## config.mk

```make
export PLATFORM = ihp-sg13g2
export DESIGN_NAME = countdown_timer_ctrl
export DESIGN_NICKNAME = d
export VERILOG_FILES = /design/src/rtl/timer_pkg.sv /design/src/rtl/edge_detector.sv /design/src/rtl/tick_gen.sv /design/src/rtl/countdown_timer_ctrl.sv
export SDC_FILE = /design/constraint.sdc
export NUM_CORES = 1
export LEC_CHECK = 0
export ABC_AREA = 1
export BUFFER_PORTS_ARGS = -buffer_cell sg13g2_buf_4
export CAP_MARGIN = 20
export CORE_MARGIN = 22
export CORE_UTILIZATION = 40
export CTS_CLUSTER_DIAMETER = 40
export DETAILED_ROUTE_END_ITERATION = 10
export HOLD_SLACK_MARGIN = 0.02
export PLACE_DENSITY_LB_ADDON = 0.2
export SYNTH_ARGS = -nofsm -noshare
export SYNTH_HDL_FRONTEND = slang
export SYNTH_SLANG_ARGS = --single-unit
```

## constraint.sdc

```tcl
create_clock -name clock -period 2.4 [get_ports clock]
set_input_delay 0.36 -clock clock [delete_from_list [all_inputs] [get_ports clock]]
set_output_delay 0.36 -clock clock [all_outputs]
set_load 0.01 [all_outputs]
```

## src/rtl/timer_pkg.sv

```systemverilog
// Shared types and helpers for the countdown timer core.
package timer_pkg;

    typedef enum logic [1:0] {
        IDLE  = 2'd0,
        RUN   = 2'd1,
        PAUSE = 2'd2,
        ALARM = 2'd3
    } state_t;

    localparam int SEC_MAX = 59;

    // Split a binary value 0..99 into {tens, ones} BCD digits.
    function automatic logic [7:0] bin2bcd8(input logic [6:0] value);
        return {4'(value / 7'd10), 4'(value % 7'd10)};
    endfunction

endpackage

```

## src/rtl/edge_detector.sv

```systemverilog
// Rising-edge detector: one-cycle pulse when the registered previous level is 0 and the input is 1.
module edge_detector (
    input  logic clock,
    input  logic reset,
    input  logic level,
    output logic rise
);

    logic prev;

    // History resets to 1 so a level held high through reset is not seen as a new edge.
    always_ff @(posedge clock or posedge reset) begin
        if (reset) begin
            prev <= 1'b1;
        end else begin
            prev <= level;
        end
    end

    assign rise = level & ~prev;

endmodule

```

## src/rtl/tick_gen.sv

```systemverilog
// Free-running divider producing a one-cycle tick every DIV enabled cycles; holds its count while disabled.
module tick_gen #(
    parameter int DIV = 10
) (
    input  logic clock,
    input  logic reset,
    input  logic en,
    input  logic clr,
    output logic tick
);

    localparam int CW = (DIV > 1) ? $clog2(DIV) : 1;

    logic [CW-1:0] count;

    assign tick = en && (count == CW'(DIV - 1));

    // Divider count: clear has priority, otherwise advance only while enabled.
    always_ff @(posedge clock or posedge reset) begin
        if (reset) begin
            count <= '0;
        end else if (clr) begin
            count <= '0;
        end else if (en) begin
            if (tick) begin
                count <= '0;
            end else begin
                count <= count + CW'(1);
            end
        end
    end

endmodule

```

## src/rtl/countdown_timer_ctrl.sv

```systemverilog
// Countdown timer core: start/pause/stop, +ADD_SEC quick add, timed alarm and blink flag, BCD display outputs.
module countdown_timer_ctrl
    import timer_pkg::*;
#(
    parameter int TICK_DIV    = 100_000_000,
    parameter int MAX_MIN     = 99,
    parameter int ADD_SEC     = 30,
    parameter int DONE_HOLD_S = 3,
    parameter int BLINK_DIV   = TICK_DIV / 4
) (
    input  logic       clock,
    input  logic       reset,
    input  logic       start,
    input  logic       stop,
    input  logic       pause,
    input  logic       add,
    input  logic [6:0] min_in,
    input  logic [6:0] sec_in,
    output logic       running,
    output logic       paused,
    output logic       done,
    output logic       blink,
    output logic [7:0] min_bcd,
    output logic [7:0] sec_bcd
);

    localparam int MIN_W   = (MAX_MIN > 1) ? $clog2(MAX_MIN + 1) : 1;
    localparam int HOLD_W  = (DONE_HOLD_S > 1) ? $clog2(DONE_HOLD_S) : 1;
    localparam int BLINK_W = (BLINK_DIV > 1) ? $clog2(BLINK_DIV) : 1;
    localparam logic [MIN_W-1:0] MIN_LIMIT = MIN_W'(MAX_MIN);
    localparam logic [5:0]       SEC_LIMIT = 6'(SEC_MAX);

    state_t             state, state_n;
    logic [MIN_W-1:0]   min_cnt, min_n;
    logic [5:0]         sec_cnt, sec_n;
    logic [HOLD_W-1:0]  hold_cnt, hold_n;
    logic [BLINK_W-1:0] blink_cnt;

    logic start_ev, stop_ev, pause_ev, add_ev;
    logic tick, tick_en, tick_clr;

    logic [6:0]       load_min7;
    logic [MIN_W-1:0] load_min;
    logic [5:0]       load_sec;
    logic             load_nz;

    logic [6:0]       sum_sec;
    logic [MIN_W-1:0] add_min;
    logic [5:0]       add_sec;

    logic [6:0] disp_min, disp_sec;

    edge_detector u_start_edge (.clock(clock), .reset(reset), .level(start), .rise(start_ev));
    edge_detector u_stop_edge  (.clock(clock), .reset(reset), .level(stop),  .rise(stop_ev));
    edge_detector u_pause_edge (.clock(clock), .reset(reset), .level(pause), .rise(pause_ev));
    edge_detector u_add_edge   (.clock(clock), .reset(reset), .level(add),   .rise(add_ev));

    assign tick_en = (state == RUN) || (state == ALARM);

    tick_gen #(.DIV(TICK_DIV)) u_tick_gen (
        .clock(clock),
        .reset(reset),
        .en   (tick_en),
        .clr  (tick_clr),
        .tick (tick)
    );

    assign load_min7 = (min_in > 7'(MAX_MIN)) ? 7'(MAX_MIN) : min_in;
    assign load_min  = MIN_W'(load_min7);
    assign load_sec  = (sec_in > 7'(SEC_MAX)) ? SEC_LIMIT : sec_in[5:0];
    assign load_nz   = (load_min7 != 7'd0) || (load_sec != 6'd0);

    // Counter value after adding ADD_SEC, carrying into minutes and saturating at MAX_MIN:59.
    always_comb begin
        sum_sec = 7'(sec_cnt) + 7'(ADD_SEC);
        add_min = min_cnt;
        add_sec = 6'(sum_sec);
        if (sum_sec > 7'(SEC_MAX)) begin
            if (min_cnt >= MIN_LIMIT) begin
                add_min = MIN_LIMIT;
                add_sec = SEC_LIMIT;
            end else begin
                add_min = min_cnt + MIN_W'(1);
                add_sec = 6'(sum_sec - 7'd60);
            end
        end
    end

    // Next state and counters; events resolve as stop > pause > start > add, and an acting event swallows that cycle's tick.
    always_comb begin
        state_n  = state;
        min_n    = min_cnt;
        sec_n    = sec_cnt;
        hold_n   = hold_cnt;
        tick_clr = 1'b0;
        case (state)
            IDLE: begin
                if (start_ev && load_nz) begin
                    state_n  = RUN;
                    min_n    = load_min;
                    sec_n    = load_sec;
                    tick_clr = 1'b1;
                end else if (add_ev) begin
                    state_n  = RUN;
                    min_n    = '0;
                    sec_n    = 6'(ADD_SEC);
                    tick_clr = 1'b1;
                end
            end
            RUN: begin
                if (stop_ev) begin
                    state_n = IDLE;
                    min_n   = '0;
                    sec_n   = '0;
                end else if (pause_ev) begin
                    state_n = PAUSE;
                end else if (add_ev) begin
                    min_n = add_min;
                    sec_n = add_sec;
                end else if (tick) begin
                    if (sec_cnt != 6'd0) begin
                        sec_n = sec_cnt - 6'd1;
                    end else begin
                        min_n = min_cnt - MIN_W'(1);
                        sec_n = SEC_LIMIT;
                    end
                    if (min_cnt == '0 && sec_cnt == 6'd1) begin
                        state_n = ALARM;
                        hold_n  = '0;
                    end
                end
            end
            PAUSE: begin
                if (stop_ev) begin
                    state_n = IDLE;
                    min_n   = '0;
                    sec_n   = '0;
                end else if (pause_ev || start_ev) begin
                    state_n = RUN;
                end else if (add_ev) begin
                    min_n = add_min;
                    sec_n = add_sec;
                end
            end
            ALARM: begin
                if (stop_ev || start_ev) begin
                    state_n = IDLE;
                    hold_n  = '0;
                end else if (tick) begin
                    if (hold_cnt == HOLD_W'(DONE_HOLD_S - 1)) begin
                        state_n = IDLE;
                        hold_n  = '0;
                    end else begin
                        hold_n = hold_cnt + HOLD_W'(1);
                    end
                end
            end
            default: state_n = IDLE;
        endcase
    end

    // State, time counters and alarm hold counter.
    always_ff @(posedge clock or posedge reset) begin
        if (reset) begin
            state    <= IDLE;
            min_cnt  <= '0;
            sec_cnt  <= '0;
            hold_cnt <= '0;
        end else begin
            state    <= state_n;
            min_cnt  <= min_n;
            sec_cnt  <= sec_n;
            hold_cnt <= hold_n;
        end
    end

    // Registered status flags, aligned with the state register.
    always_ff @(posedge clock or posedge reset) begin
        if (reset) begin
            running <= 1'b0;
            paused  <= 1'b0;
            done    <= 1'b0;
        end else begin
            running <= (state_n == RUN);
            paused  <= (state_n == PAUSE);
            done    <= (state_n == ALARM);
        end
    end

    // Blink half-period counter: restarts on entering PAUSE/ALARM, forced off in IDLE/RUN.
    always_ff @(posedge clock or posedge reset) begin
        if (reset) begin
            blink_cnt <= '0;
            blink     <= 1'b0;
        end else if (state_n == IDLE || state_n == RUN || state_n != state) begin
            blink_cnt <= '0;
            blink     <= 1'b0;
        end else if (blink_cnt == BLINK_W'(BLINK_DIV - 1)) begin
            blink_cnt <= '0;
            blink     <= ~blink;
        end else begin
            blink_cnt <= blink_cnt + BLINK_W'(1);
        end
    end

    assign disp_min = (state == IDLE) ? load_min7 : 7'(min_cnt);
    assign disp_sec = (state == IDLE) ? 7'(load_sec) : 7'(sec_cnt);
    assign min_bcd  = bin2bcd8(disp_min);
    assign sec_bcd  = bin2bcd8(disp_sec);

endmodule
```

==> results of run 1 <==
[worst max-delay path, delay by kind of cell (launching register included)]
| family | cells | cell delay, ns |
|---|---|---|
| simple gates | 9 | 0.69 |
| buf+inv | 4 | 0.38 |
| compound gates | 3 | 0.38 |
| flops | 1 | 0.19 |
| xor+xnor | 1 | 0.11 |
[routing by layer]
layer	up-vias	global-route usage [%]
Metal2	2124	15.81
Metal5	-	0
Metal3	118	10.11
Metal1	2555	-
Metal4	0	0.1937
[final timing paths]
path,to,slack (ns)
worst max-delay path,sec_bcd[2],-0.002
worst min-delay path,u_start_edge.prev,0.19
worst max register to register,min_cnt[4],0.34
worst min register to register,u_tick_gen.count[15],0.29
max in group asynchronous,u_tick_gen.count[17],1.35
min in group asynchronous,blink_cnt[7],0.41
[registers in the layout (all words and copies together), names as in the netlist, 2 cells and up]
signal / flops
blink_cnt: 25
state: 2
sec_cnt: 6
min_cnt: 7
u_tick_gen.count: 27
hold_cnt: 2
[power by group through the flow]
stage | registers [mW] | clock network, mW | logic (mW)
6_report | 2.14 | 1.41 | 3.02
3_3_place_gp | 2.15 | 0 | 2.58
2_1_floorplan | 2.12 | 0 | 1.67
3_5_place_dp | 2.15 | 0 | 2.63
4_1_cts | 2.14 | 1.44 | 2.80
5_1_grt | 2.16 | 1.49 | 3.34
[timing repair]
action | CTS | global route
resized for setup | 11 | 24
setup buffers | 16 | 14
pin swaps | 9 | 16
cloned | 0 | 0
endpoints found under the setup margin | 6 | 8
[cells in the final DEF (no fill, tap or decap), types with 10 or more instances in the layout]
cell type and n:
buf_1 47, xnor2_1 12, buf_4 38, inv_1 124, buf_16 16, nor3_1 48
nand2_2 25, inv_2 10, nor2_1 91, o21ai_1 38, nand2_1 94, nand2b_1 16
nand3_1 28, a21oi_1 39, dfrbpq_1 75, a22oi_1 17, nor4_1 13, nor2_2 10
[logic make-up (layout without fill, tap and decap cells)]
family	count (synthesis)	in the layout	share of synthesized area (%)
compound gates	107	107	11.64
xor+xnor	14	14	2.258
buf+inv	145	243	9.434
flops	77	77	41.91
other cells	1	1	0.08063
simple gates	367	367	34.67
[final cells by class]
class / instances / area (um^2) / share of cell area [%]
Tie cell: 1 / 7.258 / 0.06764
Clock buffer: 17 / 749.3 / 6.983
Clock inverter: 3 / 16.33 / 0.1522
Inverter: 131 / 731.2 / 6.814
Sequential cell: 77 / 3776 / 35.19
Multi-Input combinational cell: 488 / 4465 / 41.61
Timing Repair Buffer: 92 / 985.2 / 9.182
==> reports/metrics.yaml, run 1 <==
clkPwrFrac_pct: 21.5
status: "finished, violations left"
crit_fanout: 6
cp-startpoint: "state[0]"
grt_pass1_vias: 4740
worstPathCellList: "nor2_2 -> buf_8 -> buf_2 -> buf_8 -> nor2_1 -> a21o_1 -> o21ai_1 -> nand2b_1 -> nand2_1 -> nand2b_1 -> xnor2_1 -> nand2b_2 -> nand2_2 -> nand2_2 -> nand2_1 -> a21o_1 -> buf_4"
nets: 828
rsz0062_at_grt: "true"
layoutNonFillerInstCount: 809
postLayoutCellArea_um2: 10730
fin_ws_ns: -0.002137
cts_tree: "done"
drv_slew: 0
grt_overflow: 0
clk_pin_slew_worst_paths_ns: 0.03
hold_path_depth: 2
postPlaceCellArea_um2: 9634
root_buffer: "buf_8"
drtIter0Drc: 223
synth.distinct_cells: 31
syn2layout_area_growth_pct: 19.21
diodes: 0
worstPathRequired_ns: 2.04
place_congestion: 0.5337
hold_ws_ns: 0.1887
syn_nets: 731
max_slew_margin_pct: 86.94
clock_path_buffers: 2
cp-end-kind: "output pin"
nWellTaps: 0
drc_errors: 0
drv_cap: 0
wl_metal2_um: 8631
grt_use_total_pct: 6.361
seq_power_share_pct: 32.5
hold_buffers: 0
routed_via_density: 5.930
first_pass_iters: 4
synth_common_cells: "126 x inv_1, 108 x nand2_1, 93 x nor2_1, 77 x dfrbpq_1, 48 x nor3_1"
crit_arrival_ns: 2.04
min_path_type: "in2reg"
slowest_delay_ns: 0.19
fin_crit_ns: 2.402
finClkSkew_ns: 0.01020
dp_slack_ns: 0.1017
drt-wirelength-per-cell_um: 21.02
syn_inst: 711
ys.flop_type: "dfrbpq_1"
htree_levels: 4
fp.dieArea_um2: 37640
core_um2: 22080
vdd_drop_max_uv: 9139
clk_latency_ns: 0.30
worstSetupPathType: "reg2out"
wl_metal4_um: 765
fin_crit_sh_pct: 100.1
syn_area_per_cell_um2: 12.66
switching_power_mw: 2.168
post-place-cells: 761
clock_sinks: 77
antenna_found_initial: 0
power_density_nw_per_um2: 612.9
drive_gt1_share_pct: 15.33
synth_largest_area_cell: "dfrbpq_1"
violations: "max-fanout violations, negative setup slack"
ys_ff_latch: 77
setup_violations: 1
drv_fanout: 1
dpl.hpwl_um: 13140
synthesis.area_um2: 9001
grt_pass1_wl_um: 28160
leakage_nw: 766.3
num_vias: 4797
grt_max_degree: 17
rr_startpoint: "u_tick_gen.count[0]"
cts_made_buffers: 17
fill_cells: 1317
io_buffers: 38
critical_path.startpoint_type: "flip-flop"
swShare_pct: 32.97
finalHoldViolations: 0
power_mw: 6.577
ys_seq_area_share_pct: 41.91
worst_pin_slew_ns: 0.3274
min_from: "start"
die_y_um: 194.0
fin_tns_setup_ns: -0.002137
yosys_warnings: 1
wl_metal3_um: 7606
ios: 40
top_layer: "Metal4"
die_w_um: 194.0
start_util_pct: 40.77
max_clock_freq_ghz: 0.4163
rows: 39
intPower_mw: 4.408
synth_area_leaders: "dfrbpq_1 42%, nand2_1 8.7%, inv_1 7.6%"
cpMaxStageDelayCell: "dfrbpq_2"
yosysMostFrequentCell: "inv_1"
post-route-util_pct: 48.60
ant_nets: 0
yosys.area.top_type_share_pct: 41.91
r2r_cells: 14
p_comb_share_pct: 46.0
wl_um: 17000
No activity file was read; power rests on OpenSTA's default activity.
==> run 2, diff against run 1 <==
SETUP_SLACK_MARGIN = 0.02   (was not set)
==> run 2 against run 1 <==
Effect of this change:
- the run still ends with max-fanout violations, negative setup slack unresolved
- largest power group unchanged
- final cell count rose by 1.7%
- via count rose by 2.0%
- utilization rose by 0.50 points
- highest routed layer unchanged
- worst setup slack got worse by 0.054 ns
- largest cell class unchanged
- critical path depth rose by 1
- die area did not move
==> reports/metrics.yaml, run 2 (synthesized netlist as in run 1, its figures left out) <==
drv_cap: 0  # unchanged
crit_arrival_ns: 2.10  # +0.06 ns
htree_levels: 4  # unchanged
die_y_um: 194.0  # unchanged
fin_crit_ns: 2.456  # +0.05425 ns
nWellTaps: 0  # unchanged
fin_ws_ns: -0.05639  # -0.05425 ns
place_congestion: 0.5337  # unchanged
drt-wirelength-per-cell_um: 20.92  # -0.48%
rows: 39  # unchanged
antenna_found_initial: 0  # unchanged
rsz0062_at_grt: "true"
clock_sinks: 77  # unchanged
finalHoldViolations: 0  # unchanged
hold_buffers: 0  # unchanged
leakage_nw: 760.1  # -0.80%
worstPathCellList: "nor2_2 -> buf_8 -> buf_2 -> buf_8 -> buf_8 -> nor2_1 -> a21o_1 -> o21ai_1 -> nand2b_1 -> nand2_1 -> nand2b_1 -> xnor2_1 -> nand2b_2 -> nand2_2 -> nand2_2 -> nand2_1 -> a21o_1 -> buf_4"
worstSetupPathType: "reg2out"
crit_fanout: 6  # unchanged
ant_nets: 0  # unchanged
dpl.hpwl_um: 13140  # unchanged
cts_made_buffers: 17  # unchanged
fill_cells: 1314  # -0.23%
final_cell_mix: "126 x inv_1, 97 x nand2_1, 91 x nor2_1"
max_slew_margin_pct: 86.97  # about the same
post-route-util_pct: 49.10  # +0.50 points
cpMaxStageDelayCell: "dfrbpq_2"
drv_slew: 0  # unchanged
largest_reg_flops: 27  # unchanged
clk_latency_ns: 0.30  # about the same
path_common_cell: "buf_8"
vdd_drop_max_uv: 9140  # about the same
finClkSkew_ns: 0.01017  # -0.00003520 ns
start_util_pct: 40.77  # unchanged
grt_max_degree: 17  # unchanged
top_register: "u_tick_gen.count"
min_path_type: "in2reg"
nets: 842  # +1.7%
drv_fanout: 1  # unchanged
routed_via_density: 5.947  # +0.29%
core_um2: 22080  # unchanged
wl_um: 17220  # +1.2%
ios: 40  # unchanged
largestRegisters: "u_tick_gen.count: 27 flops, blink_cnt: 25 flops, min_cnt: 7 flops"
diodes: 0  # unchanged
violations: "max-fanout violations, negative setup slack"
dp_slack_ns: 0.1017  # unchanged
fp.dieArea_um2: 37640  # unchanged
critical_path.startpoint_type: "flip-flop"
power_density_nw_per_um2: 622.3  # +1.5%
cts_tree: "done"
worstPathRequired_ns: 2.04  # about the same
postPlaceCellArea_um2: 9634  # unchanged
slowest_delay_ns: 0.19  # about the same
cp-end-kind: "output pin"
grt_pass1_wl_um: 28390  # +0.82%
fin_crit_sh_pct: 102.3  # +2.3 points
io_buffers: 38  # unchanged
setup_violations: 5  # +4
fin_tns_setup_ns: -0.1350  # -0.1329 ns
drive_gt1_share_pct: 14.70  # -0.63 points
clk_pin_slew_worst_paths_ns: 0.03  # about the same
grt_pass1_vias: 4793  # +1.1%
drtIter0Drc: 267  # +20%
num_vias: 4894  # +2.0%
hold_ws_ns: 0.1888  # +0.00004800 ns
root_buffer: "buf_8"
drc_errors: 0  # unchanged
die_w_um: 194.0  # unchanged
max_clock_freq_ghz: 0.4071  # -2.2%
postLayoutCellArea_um2: 10840  # +1.0%
grt_overflow: 0  # unchanged
syn2layout_area_growth_pct: 20.44
first_pass_iters: 5  # +1
status: "finished, violations left"
clock_path_buffers: 2  # unchanged
worst_pin_slew_ns: 0.3266  # -0.0008364 ns
grt_use_total_pct: 6.406  # +0.045 points
final_common_cell: "inv_1"
run 2: cell count changes in the layout (fill, tap and decap cells not counted), moves of 2 or more:
cell	previous run	this run
buf_1	47	57
buf_2	5	8
inv_2	10	8
nand2_1	94	97
buf_8	3	5
nand2b_2	4	2
inv_1	124	126
nand2_2	25	22
nand2b_1	16	18
run 2: layout make-up:
type	count	area [um^2]	area share, %
clock buffers	17	749.3	6.912
clock inverters	3	16.33	0.1506
inverters	131	727.6	6.711
multi-input cells	488	4447	41.02
flip-flops and latches	77	3776	34.83
tie cells	1	7.258	0.06695
repair buffers	106	1118	10.31
run 2: worst max-delay path, delay by kind of cell, from the launching register on:
family	cells	cell delay (ns)
simple gates	9	0.73
buf+inv	5	0.42
compound gates	3	0.37
flops	1	0.19
xor+xnor	1	0.12
run 2: power breakdown:
group,total (mW),internal [mW],switching (mW)
clock network,1.41,0.999,0.413
logic,3.19,1.51,1.69
registers,2.14,2.02,0.118
run 2: per-layer routing:
layer	up-vias	track usage [%]	wire, um
Metal1	2584	-	-
Metal2	2172	15.96	8865
Metal4	0	0.1937	684
Metal3	138	10.15	7665
Metal5	-	0	0
run 2: through the flow:
step / cells / total power, mW
final: 823 / 6.746
after detailed placement: 761 / 4.781
after floorplan: 711 / 3.787
after CTS: 809 / 6.476
after global routing: 823 / 7.173
after global placement: 761 / 4.730
run 2: path summary, 6_finish.rpt:
kind                                            from                   end  slack (ns)  cells after the start
worst max-delay path                        state[0]            sec_bcd[2]       -0.06                     18
worst min-delay path                           start     u_start_edge.prev        0.19                      2
worst max register to register   u_tick_gen.count[0]            min_cnt[4]        0.33                     14
worst min register to register  u_tick_gen.count[15]  u_tick_gen.count[15]        0.29                      2
max in group asynchronous                      reset  u_tick_gen.count[17]        1.35                      5
min in group asynchronous                      reset          blink_cnt[7]        0.42                      2
run 2: repair_timing:
action                                  4_1_cts  5_1_grt
endpoints found under the setup margin        7        9
resized for setup                            15       18
pin swaps                                    10       10
setup buffers                                29       15
==> run 3, diff against run 2 <==
CELL_PAD_IN_SITES_DETAIL_PLACEMENT = 0   (was not set)
CELL_PAD_IN_SITES_GLOBAL_PLACEMENT = 1   (was not set)
==> run 3 against run 2 <==
Effect of this change:
- the run ends with max-fanout violations unresolved
- first-iteration DRC count fell by 22%
- via count fell by 2.6%
- critical path depth did not move
- utilization rose by 0.090 points
- combinational power barely moved
- largest cell class unchanged
==> reports/metrics.yaml, run 3 (synthesized netlist as in run 1, its figures left out) <==
top_register: "u_tick_gen.count"
hold_end: "u_pause_edge.prev"
finClkSkew_ns: 0.003286  # -0.006883 ns
die_w_um: 194.0  # unchanged
status: "finished, violations left"
worst_pin_slew_ns: 0.3199  # -0.006727 ns
min_path_type: "in2reg"
syn2layout_area_growth_pct: 20.66
reg2reg_setup_slack_ns: 0.39  # +0.06 ns
nWellTaps: 0  # unchanged
fin_crit_ns: 2.372  # -0.08392 ns
min_from: "pause"
start_util_pct: 40.77  # unchanged
drv_fanout: 1  # unchanged
die_y_um: 194.0  # unchanged
vdd_drop_max_uv: 8286  # -9.3%
grt_pass1_vias: 4802  # +0.19%
fill_cells: 1359  # +3.4%
io_buffers: 38  # unchanged
cts_tree: "done"
max_slew_margin_pct: 87.24  # +0.27 points
ant_nets: 0  # unchanged
worstPathCellList: "nor2_2 -> buf_8 -> buf_16 -> o21ai_1 -> inv_2 -> nand2_2 -> nand3_1 -> buf_1 -> buf_1 -> nand2b_1 -> nand2_2 -> inv_2 -> nand2_2 -> nand3_1 -> buf_1 -> nand2b_1 -> and3_1 -> buf_4"
nets: 832  # -1.2%
critPathBufInv: 8  # +3
drv_slew: 0  # unchanged
r2r_cells: 14  # unchanged
cpMaxStageDelayCell: "dfrbpq_2"
reg2reg_to: "min_cnt[0]"
cp-startpoint: "state[0]"
largestRegisters: "u_tick_gen.count: 27 flops, blink_cnt: 25 flops, min_cnt: 7 flops"
violations: "max-fanout violations"
crit_fanout: 8  # +2
final_common_cell: "inv_1"
max_clock_freq_ghz: 0.4215  # +3.5%
drtIter0Drc: 208  # -22%
dp_slack_ns: 0.1157  # +0.01398 ns
clk_latency_ns: 0.29  # about the same
postLayoutCellArea_um2: 10860  # +0.18%
cp-end-kind: "output pin"
cts_made_buffers: 17  # unchanged
finalHoldViolations: 0  # unchanged
rows: 39  # unchanged
crit_arrival_ns: 2.01  # -0.09 ns
worstSetupPathType: "reg2out"
htree_levels: 4  # unchanged
drc_errors: 0  # unchanged
core_um2: 22080  # unchanged
worstPathRequired_ns: 2.04  # about the same
largest_reg_flops: 27  # unchanged
post-place-cells: 763  # +0.26%
power_density_nw_per_um2: 624.4  # +0.34%
grt_pass1_wl_um: 28120  # -0.94%
root_buffer: "buf_8"
drt-wirelength-per-cell_um: 21.44  # +2.5%
fin_ws_ns: 0.02753  # +0.08392 ns
antenna_found_initial: 0  # unchanged
leakage_nw: 752.2  # -1.0%
drv_cap: 0  # unchanged
fin_crit_sh_pct: 98.85  # -3.5 points
setup_violations: 0  # -5
diodes: 0  # unchanged
ios: 40  # unchanged
place_congestion: 0.5199  # -2.6%
first_pass_iters: 4  # -1
wl_um: 17430  # +1.2%
drive_gt1_share_pct: 16.11  # +1.4 points
slowest_delay_ns: 0.20  # about the same
fin_tns_setup_ns: 0  # +0.1350 ns
rr_startpoint: "u_tick_gen.count[0]"
clock_path_buffers: 2  # unchanged
fp.dieArea_um2: 37640  # unchanged
grt_use_total_pct: 6.427  # +0.021 points
num_vias: 4766  # -2.6%
grt_overflow: 0  # unchanged
rsz0062_at_grt: "true"
grt_max_degree: 17  # unchanged
postPlaceCellArea_um2: 9645  # +0.11%
dpl.hpwl_um: 13500  # +2.8%
final_cell_mix: "125 x inv_1, 91 x nand2_1, 87 x nor2_1"
routed_via_density: 5.862  # -1.4%
clock_sinks: 77  # unchanged
layoutNonFillerInstCount: 813  # -1.2%
critPathTopFamily: "simple AND/OR/NAND/NOR gates"
hold_ws_ns: 0.1873  # -0.001484 ns
critical_path.startpoint_type: "flip-flop"
clk_pin_slew_worst_paths_ns: 0.03  # about the same
hold_path_depth: 2  # unchanged
hold_buffers: 0  # unchanged
-- run 3: cell count changes in the layout (fill, tap and decap cells not counted), sizes merged --
cell and change:
buf -10
-- run 3: worst reg2reg max path: cells and delay by family, from the launching register on --
kind	cells	stage delay, ns
and+or+nand+nor	8	1.07
DFF	1	0.22
AOI/OAI and AO/OA	3	0.26
buffers and inverters	3	0.34
-- run 3: per-stage QoR --
stage                     utilization (%)  total power [mW]
after detailed placement            43.69             4.795
after floorplan                         -             3.787
after CTS                           47.93             6.420
after global routing                49.19             7.213
final                               49.19             6.781
after global placement              43.69             4.742
-- run 3: how the worst max path moves through the flow --
stage,slack (ns),to,depth (start not counted)
after floorplan,0.43,min_bcd[3],18
after global placement,0.23,min_bcd[3],17
after detailed placement,0.12,min_bcd[3],20
after CTS,0.02,min_bcd[3],19
after global routing,-0.15,min_bcd[2],19
final,0.03,min_bcd[3],18
-- run 3: what timing repair did --
action / in CTS / in global routing
endpoints found under the setup margin: 8 / 7
resized for setup: 12 / 35
setup buffers: 15 / 16
pin swaps: 6 / 17
-- run 3: power by group --
| part | total, mW | switching (mW) | internal (mW) |
|---|---|---|---|
| clock | 1.42 | 0.420 | 1.00 |
| sequential | 2.14 | 0.113 | 2.02 |
| combinational | 3.22 | 1.71 | 1.52 |
| total | 6.78 | 2.24 | 4.54 |
-- run 3: final cells by class --
type	count	area (um^2)	area share (%)
tie	1	7.258	0.06682
clock buffer	17	749.3	6.899
inverter	131	729.4	6.716
multi-input combinational	488	4494	41.38
clock inverter	3	16.33	0.1504
sequential	77	3776	34.76
timing repair buffer	96	1089	10.02
-- run 3: metal layers --
metal   vias to the layer above  part of all wire, %  wire length, um  track usage (%)
Metal2                     2122                   53             9293            15.70
Metal5                        -                    0                0                0
Metal3                       86                   44             7606            10.57
Metal1                     2558                    -                -                -
Metal4                        0                  3.0              530                0
